$ cat config.mk
export PLATFORM = asap7
export DESIGN_NAME = spi_register_writer
export DESIGN_NICKNAME = d
export VERILOG_FILES = /design/src/rtl/synth_pkg.sv /design/src/rtl/synchronizer.sv /design/src/rtl/spi_register_writer.sv
export SDC_FILE = /design/constraint.sdc
export NUM_CORES = 1
export LEC_CHECK = 0
export ABC_AREA = 1
export BUFFER_PORTS_ARGS = -buffer_cell BUFx2_ASAP7_75t_R
export CAP_MARGIN = 25
export CORE_UTILIZATION = 35
export CORNER = TC
export CTS_CLUSTER_DIAMETER = 25
export DETAILED_ROUTE_END_ITERATION = 8
export HOLD_SLACK_MARGIN = 5.0
export PLACE_DENSITY_LB_ADDON = 0.12
export REMOVE_ABC_BUFFERS = 1
export SLEW_MARGIN = 20
export SYNTH_ARGS = -nofsm -noshare
export SYNTH_HDL_FRONTEND = slang
export SYNTH_SLANG_ARGS = --single-unit
$ cat constraint.sdc
# times in ps, capacitances in fF
create_clock -name i_Clock -period 270 [get_ports i_Clock]
set_input_delay 40.5 -clock i_Clock [delete_from_list [all_inputs] [get_ports i_Clock]]
set_output_delay 40.5 -clock i_Clock [all_outputs]
set_load 1 [all_outputs]
$ cat src/rtl/synth_pkg.sv
// ============================================================================
// Module   : synth_pkg
// Brief    : Shared synth register-file widths, scope encodings and SPI
//            writer state type.
// Revision : 1.0 - initial release
// ============================================================================
`default_nettype none

package synth_pkg;

    localparam int REG_NUMBER_WIDTH = 16;
    localparam int REG_VALUE_WIDTH  = 8;

    // Top two bits of a register number select the addressed scope.
    localparam logic [1:0] SCOPE_VOICE_OPERATOR = 2'b11;
    localparam logic [1:0] SCOPE_VOICE          = 2'b10;

    typedef enum logic [0:0] {
        ST_IDLE  = 1'b0,
        ST_SHIFT = 1'b1
    } spi_state_t;

endpackage

`default_nettype wire

$ cat src/rtl/synchronizer.sv
// ============================================================================
// Module   : synchronizer
// Brief    : Multi-flop synchronizer for one asynchronous input bit.
// Revision : 1.0 - initial release
// ============================================================================
`default_nettype none

module synchronizer #(
    parameter int   STAGES      = 2,
    parameter logic RESET_VALUE = 1'b0
) (
    input  logic i_Clock,
    input  logic i_Reset,
    input  logic i_Async,
    output logic o_Sync
);

    logic [STAGES-1:0] stages_q;

    always_ff @(posedge i_Clock) begin
        if (i_Reset) begin
            stages_q <= {STAGES{RESET_VALUE}};
        end else begin
            stages_q <= {stages_q[STAGES-2:0], i_Async};
        end
    end

    assign o_Sync = stages_q[STAGES-1];

endmodule

`default_nettype wire

$ cat src/rtl/spi_register_writer.sv
// ============================================================================
// Module   : spi_register_writer
// Brief    : SPI mode-0 slave turning 24-bit frames into register write strobes.
// Revision : 1.0 - initial release
// ============================================================================
`default_nettype none

module spi_register_writer
    import synth_pkg::*;
#(
    parameter int SYNC_STAGES = 2,
    parameter int FRAME_BITS  = 24
) (
    input  logic                        i_Clock,
    input  logic                        i_Reset,
    input  logic                        i_SPI_SCK,
    input  logic                        i_SPI_CS_N,
    input  logic                        i_SPI_MOSI,
    output logic                        o_RegisterWriteEnable,
    output logic [REG_NUMBER_WIDTH-1:0] o_RegisterWriteNumber,
    output logic [REG_VALUE_WIDTH-1:0]  o_RegisterWriteValue,
    output logic                        o_FrameError
);

    localparam logic [4:0] c_FULL = 5'(FRAME_BITS);
    localparam logic [4:0] c_LAST = 5'(FRAME_BITS - 1);

    generate
        if (SYNC_STAGES < 2) begin : g_bad_sync_stages
            $error("SYNC_STAGES must be at least 2");
        end
        if (FRAME_BITS != REG_NUMBER_WIDTH + REG_VALUE_WIDTH) begin : g_bad_frame_bits
            $error("FRAME_BITS must equal register number plus value width");
        end
    endgenerate

    logic w_sck;
    logic w_cs_n;
    logic w_mosi;

    synchronizer #(.STAGES(SYNC_STAGES), .RESET_VALUE(1'b0)) u_sync_sck (
        .i_Clock(i_Clock), .i_Reset(i_Reset), .i_Async(i_SPI_SCK),  .o_Sync(w_sck)
    );
    synchronizer #(.STAGES(SYNC_STAGES), .RESET_VALUE(1'b1)) u_sync_cs_n (
        .i_Clock(i_Clock), .i_Reset(i_Reset), .i_Async(i_SPI_CS_N), .o_Sync(w_cs_n)
    );
    synchronizer #(.STAGES(SYNC_STAGES), .RESET_VALUE(1'b0)) u_sync_mosi (
        .i_Clock(i_Clock), .i_Reset(i_Reset), .i_Async(i_SPI_MOSI), .o_Sync(w_mosi)
    );

    spi_state_t                 state_q;
    spi_state_t                 state_d;
    logic                       sck_prev_q;
    logic [4:0]                 count_q;
    logic [FRAME_BITS-1:0]      shift_q;
    logic                       we_q;
    logic [REG_NUMBER_WIDTH-1:0] number_q;
    logic [REG_VALUE_WIDTH-1:0]  value_q;
    logic                       err_q;
    logic [SYNC_STAGES-1:0]     settle_q;
    logic                       armed_q;
    logic                       w_sck_rise;
    logic                       w_shift_en;
    logic                       w_abort;

    assign w_sck_rise = w_sck & ~sck_prev_q;

    always_ff @(posedge i_Clock) begin
        if (i_Reset) begin
            state_q <= ST_IDLE;
        end else begin
            state_q <= state_d;
        end
    end

    // Shifting only starts once CS has been seen high after reset, so a
    // frame interrupted by reset is never resumed mid-way.
    always_comb begin
        state_d = state_q;
        case (state_q)
            ST_IDLE:  if (armed_q && !w_cs_n) state_d = ST_SHIFT;
            ST_SHIFT: if (w_cs_n)             state_d = ST_IDLE;
            default:                          state_d = ST_IDLE;
        endcase
    end

    // A final edge coinciding with CS release still completes the frame.
    always_comb begin
        w_shift_en = 1'b0;
        w_abort    = 1'b0;
        if (state_q == ST_SHIFT) begin
            w_shift_en = w_sck_rise && (!w_cs_n || count_q == c_LAST);
            w_abort    = w_cs_n && !w_shift_en && count_q != 5'd0 && count_q != c_FULL;
        end
    end

    always_ff @(posedge i_Clock) begin
        if (i_Reset) begin
            sck_prev_q <= 1'b0;
            count_q    <= 5'd0;
            shift_q    <= '0;
            we_q       <= 1'b0;
            number_q   <= '0;
            value_q    <= '0;
            err_q      <= 1'b0;
            settle_q   <= '0;
            armed_q    <= 1'b0;
        end else begin
            sck_prev_q <= w_sck;
            we_q       <= 1'b0;
            err_q      <= 1'b0;
            settle_q   <= {settle_q[SYNC_STAGES-2:0], 1'b1};
            if (settle_q[SYNC_STAGES-1] && w_cs_n) begin
                armed_q <= 1'b1;
            end
            if (count_q == c_FULL) begin
                we_q     <= 1'b1;
                number_q <= shift_q[FRAME_BITS-1:REG_VALUE_WIDTH];
                value_q  <= shift_q[REG_VALUE_WIDTH-1:0];
                count_q  <= 5'd0;
            end else if (w_shift_en) begin
                shift_q <= {shift_q[FRAME_BITS-2:0], w_mosi};
                count_q <= count_q + 5'd1;
            end else if (w_abort) begin
                err_q   <= 1'b1;
                count_q <= 5'd0;
            end
        end
    end

    assign o_RegisterWriteEnable = we_q;
    assign o_RegisterWriteNumber = number_q;
    assign o_RegisterWriteValue  = value_q;
    assign o_FrameError          = err_q;

endmodule

`default_nettype wire

==> results of run 1 <==
-- registers in the layout (all words and copies together) (netlist names) --
register / count
u_sync_mosi.stages_q: 2
u_sync_cs_n.stages_q: 2
u_sync_sck.stages_q: 2
sck_prev_q: 1
o_RegisterWriteNumber: 16
o_RegisterWriteEnable: 1
o_RegisterWriteValue: 8
count_q: 5
o_FrameError: 1
settle_q: 2
shift_q: 24
state_q: 1
armed_q: 1
-- cells in the final DEF (no fill, tap or decap), drive strengths merged --
master and instances:
AND3 1, NAND2 11, NAND3 25, AND2 2, OA21 2, AOI21 31, INV 67, AO21 2
NOR2 15, OR2 1, XNOR2 1, AO22 24, OAI21 26, BUF 56, DFFHQN 66, OA211 2
XOR2 2, NOR3 2
-- cell type report --
class / count / area, um^2 / share of cell area, %
Clock buffer: 14 / 1.95 / 4.00
Inverter: 65 / 2.93 / 6.00
Timing Repair Buffer: 42 / 3.47 / 7.10
Sequential cell: 66 / 19.3 / 39.5
Clock inverter: 2 / 0.146 / 0.298
Multi-Input combinational cell: 147 / 18.7 / 38.4
Tap cell: 80 / 2.33 / 4.77
-- per-layer routing --
| layer | up-vias | share of wire (%) |
|---|---|---|
| M1 | 1017 | - |
| M2 | 1237 | 42 |
| M3 | 56 | 47 |
| M4 | 23 | 6.5 |
| M5 | 0 | 3.6 |
| M6 | 0 | 0 |
| M7 | - | 0 |
-- logic make-up after synthesis --
logic type	after synthesis	share of synthesized area, %
buffers and inverters	82	10.6
AO/OA/AOI/OAI	87	25.2
XOR/XNOR	3	1.13
flip-flops	66	45.3
AND/OR/NAND/NOR	57	17.8
-- how the worst min path moves through the flow --
| stage | cells after the start | from | slack, ps | end |
|---|---|---|---|---|
| after floorplan | 1 | i_Reset | 35 | shift_q[0]$_SDFFE_PP0P_ |
| after global placement | 1 | u_sync_cs_n.stages_q[0]$_SDFF_PP1_ | 46 | u_sync_cs_n.stages_q[1]$_SDFF_PP1_ |
| after detailed placement | 1 | u_sync_cs_n.stages_q[0]$_SDFF_PP1_ | 46 | u_sync_cs_n.stages_q[1]$_SDFF_PP1_ |
| after CTS | 3 | i_SPI_MOSI | 11 | u_sync_mosi.stages_q[0]$_SDFF_PP0_ |
| after global routing | 3 | i_SPI_MOSI | 6 | u_sync_mosi.stages_q[0]$_SDFF_PP0_ |
| final | 3 | i_SPI_MOSI | 13 | u_sync_mosi.stages_q[0]$_SDFF_PP0_ |
-- worst max-delay path: cells and delay by family, from the launching register on --
| kind | cells | cell delay (ps) |
|---|---|---|
| and+or+nand+nor | 2 | 66 |
| AOI/OAI and AO/OA | 2 | 46 |
| buffers and inverters | 1 | 51 |
| DFF | 1 | 80 |
-- cell usage after synthesis (all sizes together) --
master / number
XNOR2: 1
AO21: 2
OA21: 2
BUF: 17
AO22: 24
AOI21: 31
NAND3: 25
NAND2: 11
INV: 65
AND2: 2
OR2: 1
XOR2: 2
OAI21: 26
AND3: 1
OA211: 2
NOR2: 15
DFFHQN: 66
NOR3: 2
-- per-stage QoR --
step	instances	TNS, ps
after floorplan	278	-2369
final	416	0
after CTS	416	0
after global routing	416	0
after detailed placement	396	0
after global placement	396	0
-- what timing repair did --
item / in CTS / in global routing
gates cloned: 0 / 0
hold endpoints to repair: 4 / 0
setup endpoints to repair: 4 / 9
resized for setup: 1 / 2
hold buffers: 4 / 0
setup buffers: 0 / 0
-- power groups by stage --
stage | combinational, W | clock (W) | sequential [W]
after global placement | 0.0000126 | 0 | 0.000302
after floorplan | 0.00000635 | 0 | 0.000302
final | 0.0000134 | 0.000248 | 0.000290
after CTS | 0.0000136 | 0.000251 | 0.000290
after detailed placement | 0.0000126 | 0 | 0.000302
after global routing | 0.0000144 | 0.000261 | 0.000290
==> run_summary.xml, run 1 <==
<?xml version="1.0" encoding="UTF-8"?>
<metrics>
  <group name="outcome">
    <metric name="status" unit="">finished clean</metric>
  </group>
  <group name="global_route">
    <metric name="grt_most_used_layer" unit="">M2</metric>
    <metric name="grt.total_usage" unit="%">5.08</metric>
    <metric name="grt.m4_usage" unit="%">2.70</metric>
    <metric name="groute.layer.m2.usage" unit="%">10.6</metric>
    <metric name="grtUsagem3" unit="%">9.72</metric>
    <metric name="grt_start_max_net_pins" unit="">26</metric>
    <metric name="grt_first_pass_wirelength" unit="um">1060</metric>
    <metric name="gr-total-overflow" unit="">0</metric>
    <metric name="grt_pass1_vias" unit="">2279</metric>
  </group>
  <group name="route">
    <metric name="m2Wirelength" unit="um">272</metric>
    <metric name="route.detailed.drc" unit="">0</metric>
    <metric name="final_antenna_net_count" unit="">0</metric>
    <metric name="detail_route.iter0.violations" unit="">38</metric>
    <metric name="routed_wire_length_per_instance" unit="um">1.55</metric>
    <metric name="wl_m3" unit="um">305</metric>
    <metric name="via_count" unit="">2333</metric>
    <metric name="drt-pass1-iter-count" unit="">2</metric>
    <metric name="vias_per_cell" unit="">5.61</metric>
    <metric name="totalWireLength" unit="um">644</metric>
    <metric name="route.m4.wl" unit="um">42</metric>
  </group>
  <group name="floorplan">
    <metric name="coreArea" unit="um^2">118</metric>
    <metric name="pin_count" unit="">31</metric>
    <metric name="chipWidth" unit="um">13.0</metric>
    <metric name="start_util" unit="%">35.9</metric>
    <metric name="die_height" unit="um">13.0</metric>
    <metric name="rows" unit="">40</metric>
    <metric name="die_area" unit="um^2">170</metric>
  </group>
  <group name="timing">
    <metric name="unrepaired_setup_endpoints_after_global_routing" unit="">false</metric>
    <metric name="final_period_minus_worst_setup_slack" unit="ps">259</metric>
    <metric name="final.hold.worst_slack" unit="ps">12.8</metric>
    <metric name="fin_crit_sh" unit="%">95.9</metric>
    <metric name="slew_headroom" unit="%">66.9</metric>
    <metric name="timing.final.ws_setup" unit="ps">10.9</metric>
    <metric name="max_freq" unit="MHz">3860</metric>
    <metric name="worstMarginPinSlew" unit="ps">106</metric>
    <metric name="clock_skew_after_layout" unit="ps">3.68</metric>
    <metric name="final_hold_violation_count" unit="">0</metric>
    <metric name="max_slew_vio_count" unit="">0</metric>
    <metric name="setup_viol" unit="">0</metric>
  </group>
  <group name="worst_setup_path">
    <metric name="worst_setup_path_start_kind" unit="">flip-flop</metric>
    <metric name="rr_endpoint" unit="">shift_q[23]$_SDFFE_PP0P_</metric>
    <metric name="path_max_fanout" unit="">24</metric>
    <metric name="worstSetupPathType" unit="">reg2reg</metric>
    <metric name="crit_start" unit="">count_q[0]$_SDFFE_PP0P_</metric>
    <metric name="cell_depth_of_the_worst_flop_to_flop_path" unit="">5</metric>
    <metric name="cp_data_arrival_time" unit="ps">314</metric>
    <metric name="worst_ep_required_time" unit="ps">325</metric>
    <metric name="r2r-start" unit="">count_q[0]$_SDFFE_PP0P_</metric>
    <metric name="path_cells" unit="">AND3x4, NAND2x2, INVx3, OAI21x1, AOI21x1</metric>
    <metric name="cp-endpoint" unit="">shift_q[23]$_SDFFE_PP0P_</metric>
    <metric name="setup.reg_to_reg.worst_slack" unit="ps">11</metric>
    <metric name="crit_path_end_kind" unit="">flip-flop</metric>
    <metric name="cpPeakStageDelay" unit="ps">80</metric>
    <metric name="cp_max_stage_cell" unit="">DFFHQNx2_ASAP7_75t_R</metric>
  </group>
  <group name="clock_network">
    <metric name="cts-buffers-inserted" unit="">9</metric>
    <metric name="cts_sinks" unit="">66</metric>
    <metric name="cts_root_buf" unit="">BUFx4_ASAP7_75t_R</metric>
    <metric name="clk_latency" unit="ps">63</metric>
    <metric name="cts.path.max_buffers" unit="">2</metric>
    <metric name="cts-htree-levels" unit="">3</metric>
    <metric name="cts_clk_pin_slew_worst_paths" unit="ps">23</metric>
    <metric name="clock_tree_from_tritoncts" unit="">built</metric>
  </group>
  <group name="logic_synthesis">
    <metric name="synth.yosys.seq_area_share" unit="%">45.3</metric>
    <metric name="netlist-cell-type-count" unit="">28</metric>
    <metric name="synthCells" unit="">295</metric>
    <metric name="synthDominantAreaCellType" unit="">DFFHQNx1_ASAP7_75t_R</metric>
    <metric name="netlist_top_cells_area" unit="">DFFHQNx1_ASAP7_75t_R (45%), NAND3x1_ASAP7_75t_R (9.1%), AOI21x1_ASAP7_75t_R (8.5%)</metric>
    <metric name="syn_area" unit="um^2">42.5</metric>
    <metric name="fraction_of_post_synthesis_cell_area_in_the_top_cell_type_by_area" unit="%">45.3</metric>
    <metric name="yosys_warns" unit="">1</metric>
    <metric name="syn_area_per_cell" unit="um^2">0.144</metric>
    <metric name="ys_seq_elements" unit="">66</metric>
  </group>
  <group name="pwr">
    <metric name="switching_power" unit="W">0.000118</metric>
    <metric name="intPower" unit="W">0.000434</metric>
    <metric name="pwr-share-clk" unit="%">44.9</metric>
    <metric name="cellLeakagePower" unit="nW">43.6</metric>
    <metric name="p_seq_share" unit="%">52.6</metric>
    <metric name="worst_ir_drop_vdd" unit="mV">4.98</metric>
    <metric name="combPwrFrac" unit="%">2.4</metric>
    <metric name="power.density" unit="nW/um^2">11300</metric>
    <metric name="post-layout-total-power" unit="W">0.000551</metric>
    <metric name="switching_share" unit="%">21.3</metric>
  </group>
  <group name="place">
    <metric name="gp_congestion" unit="">0.510</metric>
    <metric name="dp.final_hpwl" unit="um">443</metric>
    <metric name="buffer_ports.inserted" unit="">30</metric>
    <metric name="dp_worst_setup_slack" unit="ps">0.501</metric>
    <metric name="post_dp_cell_area" unit="um^2">46.4</metric>
  </group>
  <group name="cells_and_area">
    <metric name="num-fill-cells" unit="">576</metric>
    <metric name="area_growth" unit="%">14.9</metric>
    <metric name="final_net_count" unit="">336</metric>
    <metric name="fraction_of_layout_cells_with_a_size_suffix_above_1" unit="%">29.8</metric>
    <metric name="post-route-cell-area" unit="um^2">48.9</metric>
    <metric name="antenna-diode-count" unit="">0</metric>
    <metric name="utilization" unit="%">41.3</metric>
  </group>
  <group name="run">
    <metric name="total_of_max_cap_violations" unit="">0</metric>
  </group>
  <group name="hold_path">
    <metric name="min-delay-path-class" unit="">in2reg</metric>
  </group>
</metrics>
Note: power is estimated with default switching activity, not from simulation.
==> run 2, diff against run 1 <==
BUFFER_PORTS_ARGS = -buffer_cell BUFx3_ASAP7_75t_R   (was -buffer_cell BUFx2_ASAP7_75t_R)
==> run 2 against run 1 <==
Net effect: design area rose by 1.1%; fmax is 0.18% lower; first-iteration DRC count grew 55%; via count grew 0.99%; utilization is 0.44 points higher; total power grew 4.8%; critical path type unchanged; clock power grew 10%; flip-flop and latch count unchanged; critical path depth is 2 higher; largest cell class unchanged; cell count is 0.24% higher; non-clock buffer count increased by 1; routed wire length increased by 1.2%.
==> run_summary.xml, run 2 (synthesis gave the netlist of run 1 again) <==
<?xml version="1.0" encoding="UTF-8"?>
<metrics>
  <group name="outcome">
    <metric name="status" unit="">finished clean</metric>
  </group>
  <group name="place">
    <metric name="dp.final_hpwl" unit="um">444</metric>
    <metric name="dpl.cell_count" unit="">397</metric>
    <metric name="gp_congestion" unit="">0.510</metric>
    <metric name="buffer_ports.inserted" unit="">30</metric>
  </group>
  <group name="route">
    <metric name="via_count" unit="">2356</metric>
    <metric name="final_antenna_net_count" unit="">0</metric>
    <metric name="detail_route.iter0.violations" unit="">59</metric>
    <metric name="totalWireLength" unit="um">652</metric>
    <metric name="vias_per_cell" unit="">5.65</metric>
    <metric name="routed_wire_length_per_instance" unit="um">1.56</metric>
    <metric name="route.detailed.drc" unit="">0</metric>
    <metric name="drt-pass1-iter-count" unit="">4</metric>
  </group>
  <group name="worst_setup_path">
    <metric name="cp_data_arrival_time" unit="ps">307</metric>
    <metric name="crit_path_end_kind" unit="">flip-flop</metric>
    <metric name="worst_setup_path_start_kind" unit="">flip-flop</metric>
    <metric name="worst_ep_required_time" unit="ps">317</metric>
    <metric name="path_max_fanout" unit="">27</metric>
    <metric name="worstSetupPathType" unit="">reg2reg</metric>
  </group>
  <group name="timing">
    <metric name="unrepaired_setup_endpoints_after_global_routing" unit="">false</metric>
    <metric name="fin_crit_sh" unit="%">96.1</metric>
    <metric name="max_freq" unit="MHz">3850</metric>
    <metric name="clock_skew_after_layout" unit="ps">4.54</metric>
    <metric name="setup_viol" unit="">0</metric>
    <metric name="worstMarginPinSlew" unit="ps">103</metric>
    <metric name="final_period_minus_worst_setup_slack" unit="ps">260</metric>
    <metric name="final_hold_violation_count" unit="">0</metric>
    <metric name="slew_headroom" unit="%">67.9</metric>
    <metric name="max_slew_vio_count" unit="">0</metric>
  </group>
  <group name="floorplan">
    <metric name="die_area" unit="um^2">170</metric>
    <metric name="start_util" unit="%">35.9</metric>
    <metric name="rows" unit="">40</metric>
    <metric name="die_height" unit="um">13.0</metric>
    <metric name="chipWidth" unit="um">13.0</metric>
    <metric name="coreArea" unit="um^2">118</metric>
    <metric name="pin_count" unit="">31</metric>
  </group>
  <group name="clock_network">
    <metric name="clock_tree_from_tritoncts" unit="">built</metric>
    <metric name="cts-buffers-inserted" unit="">9</metric>
    <metric name="postCtsSetupBuffers" unit="">0</metric>
    <metric name="cts_clk_pin_slew_worst_paths" unit="ps">23</metric>
    <metric name="cts_sinks" unit="">66</metric>
    <metric name="cts.path.max_buffers" unit="">2</metric>
    <metric name="cts-htree-levels" unit="">3</metric>
    <metric name="cts_root_buf" unit="">BUFx4_ASAP7_75t_R</metric>
    <metric name="clk_latency" unit="ps">63</metric>
    <metric name="post_cts_hold_buffer_count" unit="">4</metric>
    <metric name="post_cts_resized" unit="">0</metric>
  </group>
  <group name="global_route">
    <metric name="grt.total_usage" unit="%">5.18</metric>
    <metric name="grt_first_pass_wirelength" unit="um">1100</metric>
    <metric name="grt_pass1_vias" unit="">2310</metric>
    <metric name="gr-total-overflow" unit="">0</metric>
    <metric name="grt_start_max_net_pins" unit="">28</metric>
  </group>
  <group name="cells_and_area">
    <metric name="area_growth" unit="%">16.2</metric>
    <metric name="layout_common_cells" unit="">DFFHQNx1_ASAP7_75t_R (66), INVx1_ASAP7_75t_R (62), BUFx3_ASAP7_75t_R (38)</metric>
    <metric name="post_layout_cell_count" unit="">417</metric>
    <metric name="largest_register_ff_count" unit="">24</metric>
    <metric name="antenna-diode-count" unit="">0</metric>
    <metric name="most_flops_register" unit="">shift_q</metric>
    <metric name="num-fill-cells" unit="">589</metric>
    <metric name="layout.cells.most_common" unit="">DFFHQNx1_ASAP7_75t_R</metric>
    <metric name="fraction_of_layout_cells_with_a_size_suffix_above_1" unit="%">29.4</metric>
    <metric name="final_net_count" unit="">337</metric>
    <metric name="utilization" unit="%">41.7</metric>
  </group>
  <group name="pwr">
    <metric name="worst_ir_drop_vdd" unit="mV">5.74</metric>
    <metric name="cellLeakagePower" unit="nW">45.3</metric>
    <metric name="power.density" unit="nW/um^2">11700</metric>
  </group>
  <group name="run">
    <metric name="total_of_max_cap_violations" unit="">0</metric>
  </group>
  <group name="hold_path">
    <metric name="min-delay-path-class" unit="">in2reg</metric>
  </group>
</metrics>
==> run 2: changes by cell type in the layout (fill, tap and decap cells not counted) <==
cell	delta
BUFx24_ASAP7_75t_R	+1
DFFHQNx2_ASAP7_75t_R	-2
BUFx2_ASAP7_75t_R	-30
BUFx10_ASAP7_75t_R	-1
BUFx3_ASAP7_75t_R	+35
INVx4_ASAP7_75t_R	-1
DFFHQNx1_ASAP7_75t_R	+2
BUFx6f_ASAP7_75t_R	-4
BUFx4f_ASAP7_75t_R	+1
==> run 2: per-stage QoR <==
step	TNS (ps)	hold slack (ps)	setup slack, ps	cell area (um^2)	power [W]
6_report	0	11.5	10.5	49.4	0.000578
5_1_grt	0	7.81	0.229	49.4	0.000591
2_1_floorplan	-2369	35.2	-52.5	40.9	0.000309
4_1_cts	0	10.1	9.34	49.4	0.000583
3_3_place_gp	0	46.1	11.3	46.7	0.000315
3_5_place_dp	0	46.4	8.31	46.7	0.000315
==> run 2: worst max-delay path: stages, from the launching register on <==
cell and delay (ps):
DFFHQNx1_ASAP7_75t_R 76, NOR2x1_ASAP7_75t_R 30, NAND2x2_ASAP7_75t_R 24, OAI21x1_ASAP7_75t_R 20, NAND3x2_ASAP7_75t_R 17, BUFx6f_ASAP7_75t_R 35, OAI21x1_ASAP7_75t_R 18, AOI21x1_ASAP7_75t_R 13
==> run 2: final timing paths <==
path                                 startpoint  depth (start not counted)                            endpoint  slack, ps
min                                   i_SPI_SCK                          3   u_sync_sck.stages_q[0]$_SDFF_PP0_         12
max reg2reg             count_q[1]$_SDFFE_PP0P_                          7            shift_q[23]$_SDFFE_PP0P_         10
min reg2reg  u_sync_cs_n.stages_q[0]$_SDFF_PP1_                          1  u_sync_cs_n.stages_q[1]$_SDFF_PP1_         46
max                     count_q[1]$_SDFFE_PP0P_                          7            shift_q[23]$_SDFFE_PP0P_         10
==> run 2: layer usage <==
metal / global-route usage, % / up-vias / wire [um]
M5: 1.46 / 0 / 17
M6: 0 / 0 / 0
M7: 0 / - / 0
M3: 10.1 / 60 / 315
M2: 11.4 / 1255 / 279
M1: - / 1019 / -
M4: 2.49 / 22 / 41
==> run 2: final cells by class <==
class | instances | area [um^2] | area share (%)
tap | 80 | 2.33 | 4.72
inverter | 65 | 2.92 | 5.90
timing repair buffer | 43 | 3.76 | 7.62
clock buffer | 15 | 2.30 | 4.66
sequential | 66 | 19.2 | 39.0
clock inverter | 1 | 0.0729 | 0.148
multi-input combinational | 147 | 18.7 | 38.0
==> run 2: report_power, final <==
group          internal (W)  switching [W]  total [W]
combinational    0.00000443     0.00000940  0.0000139
clock              0.000167       0.000107   0.000274
sequential         0.000289     0.00000107   0.000290
total              0.000461       0.000117   0.000578
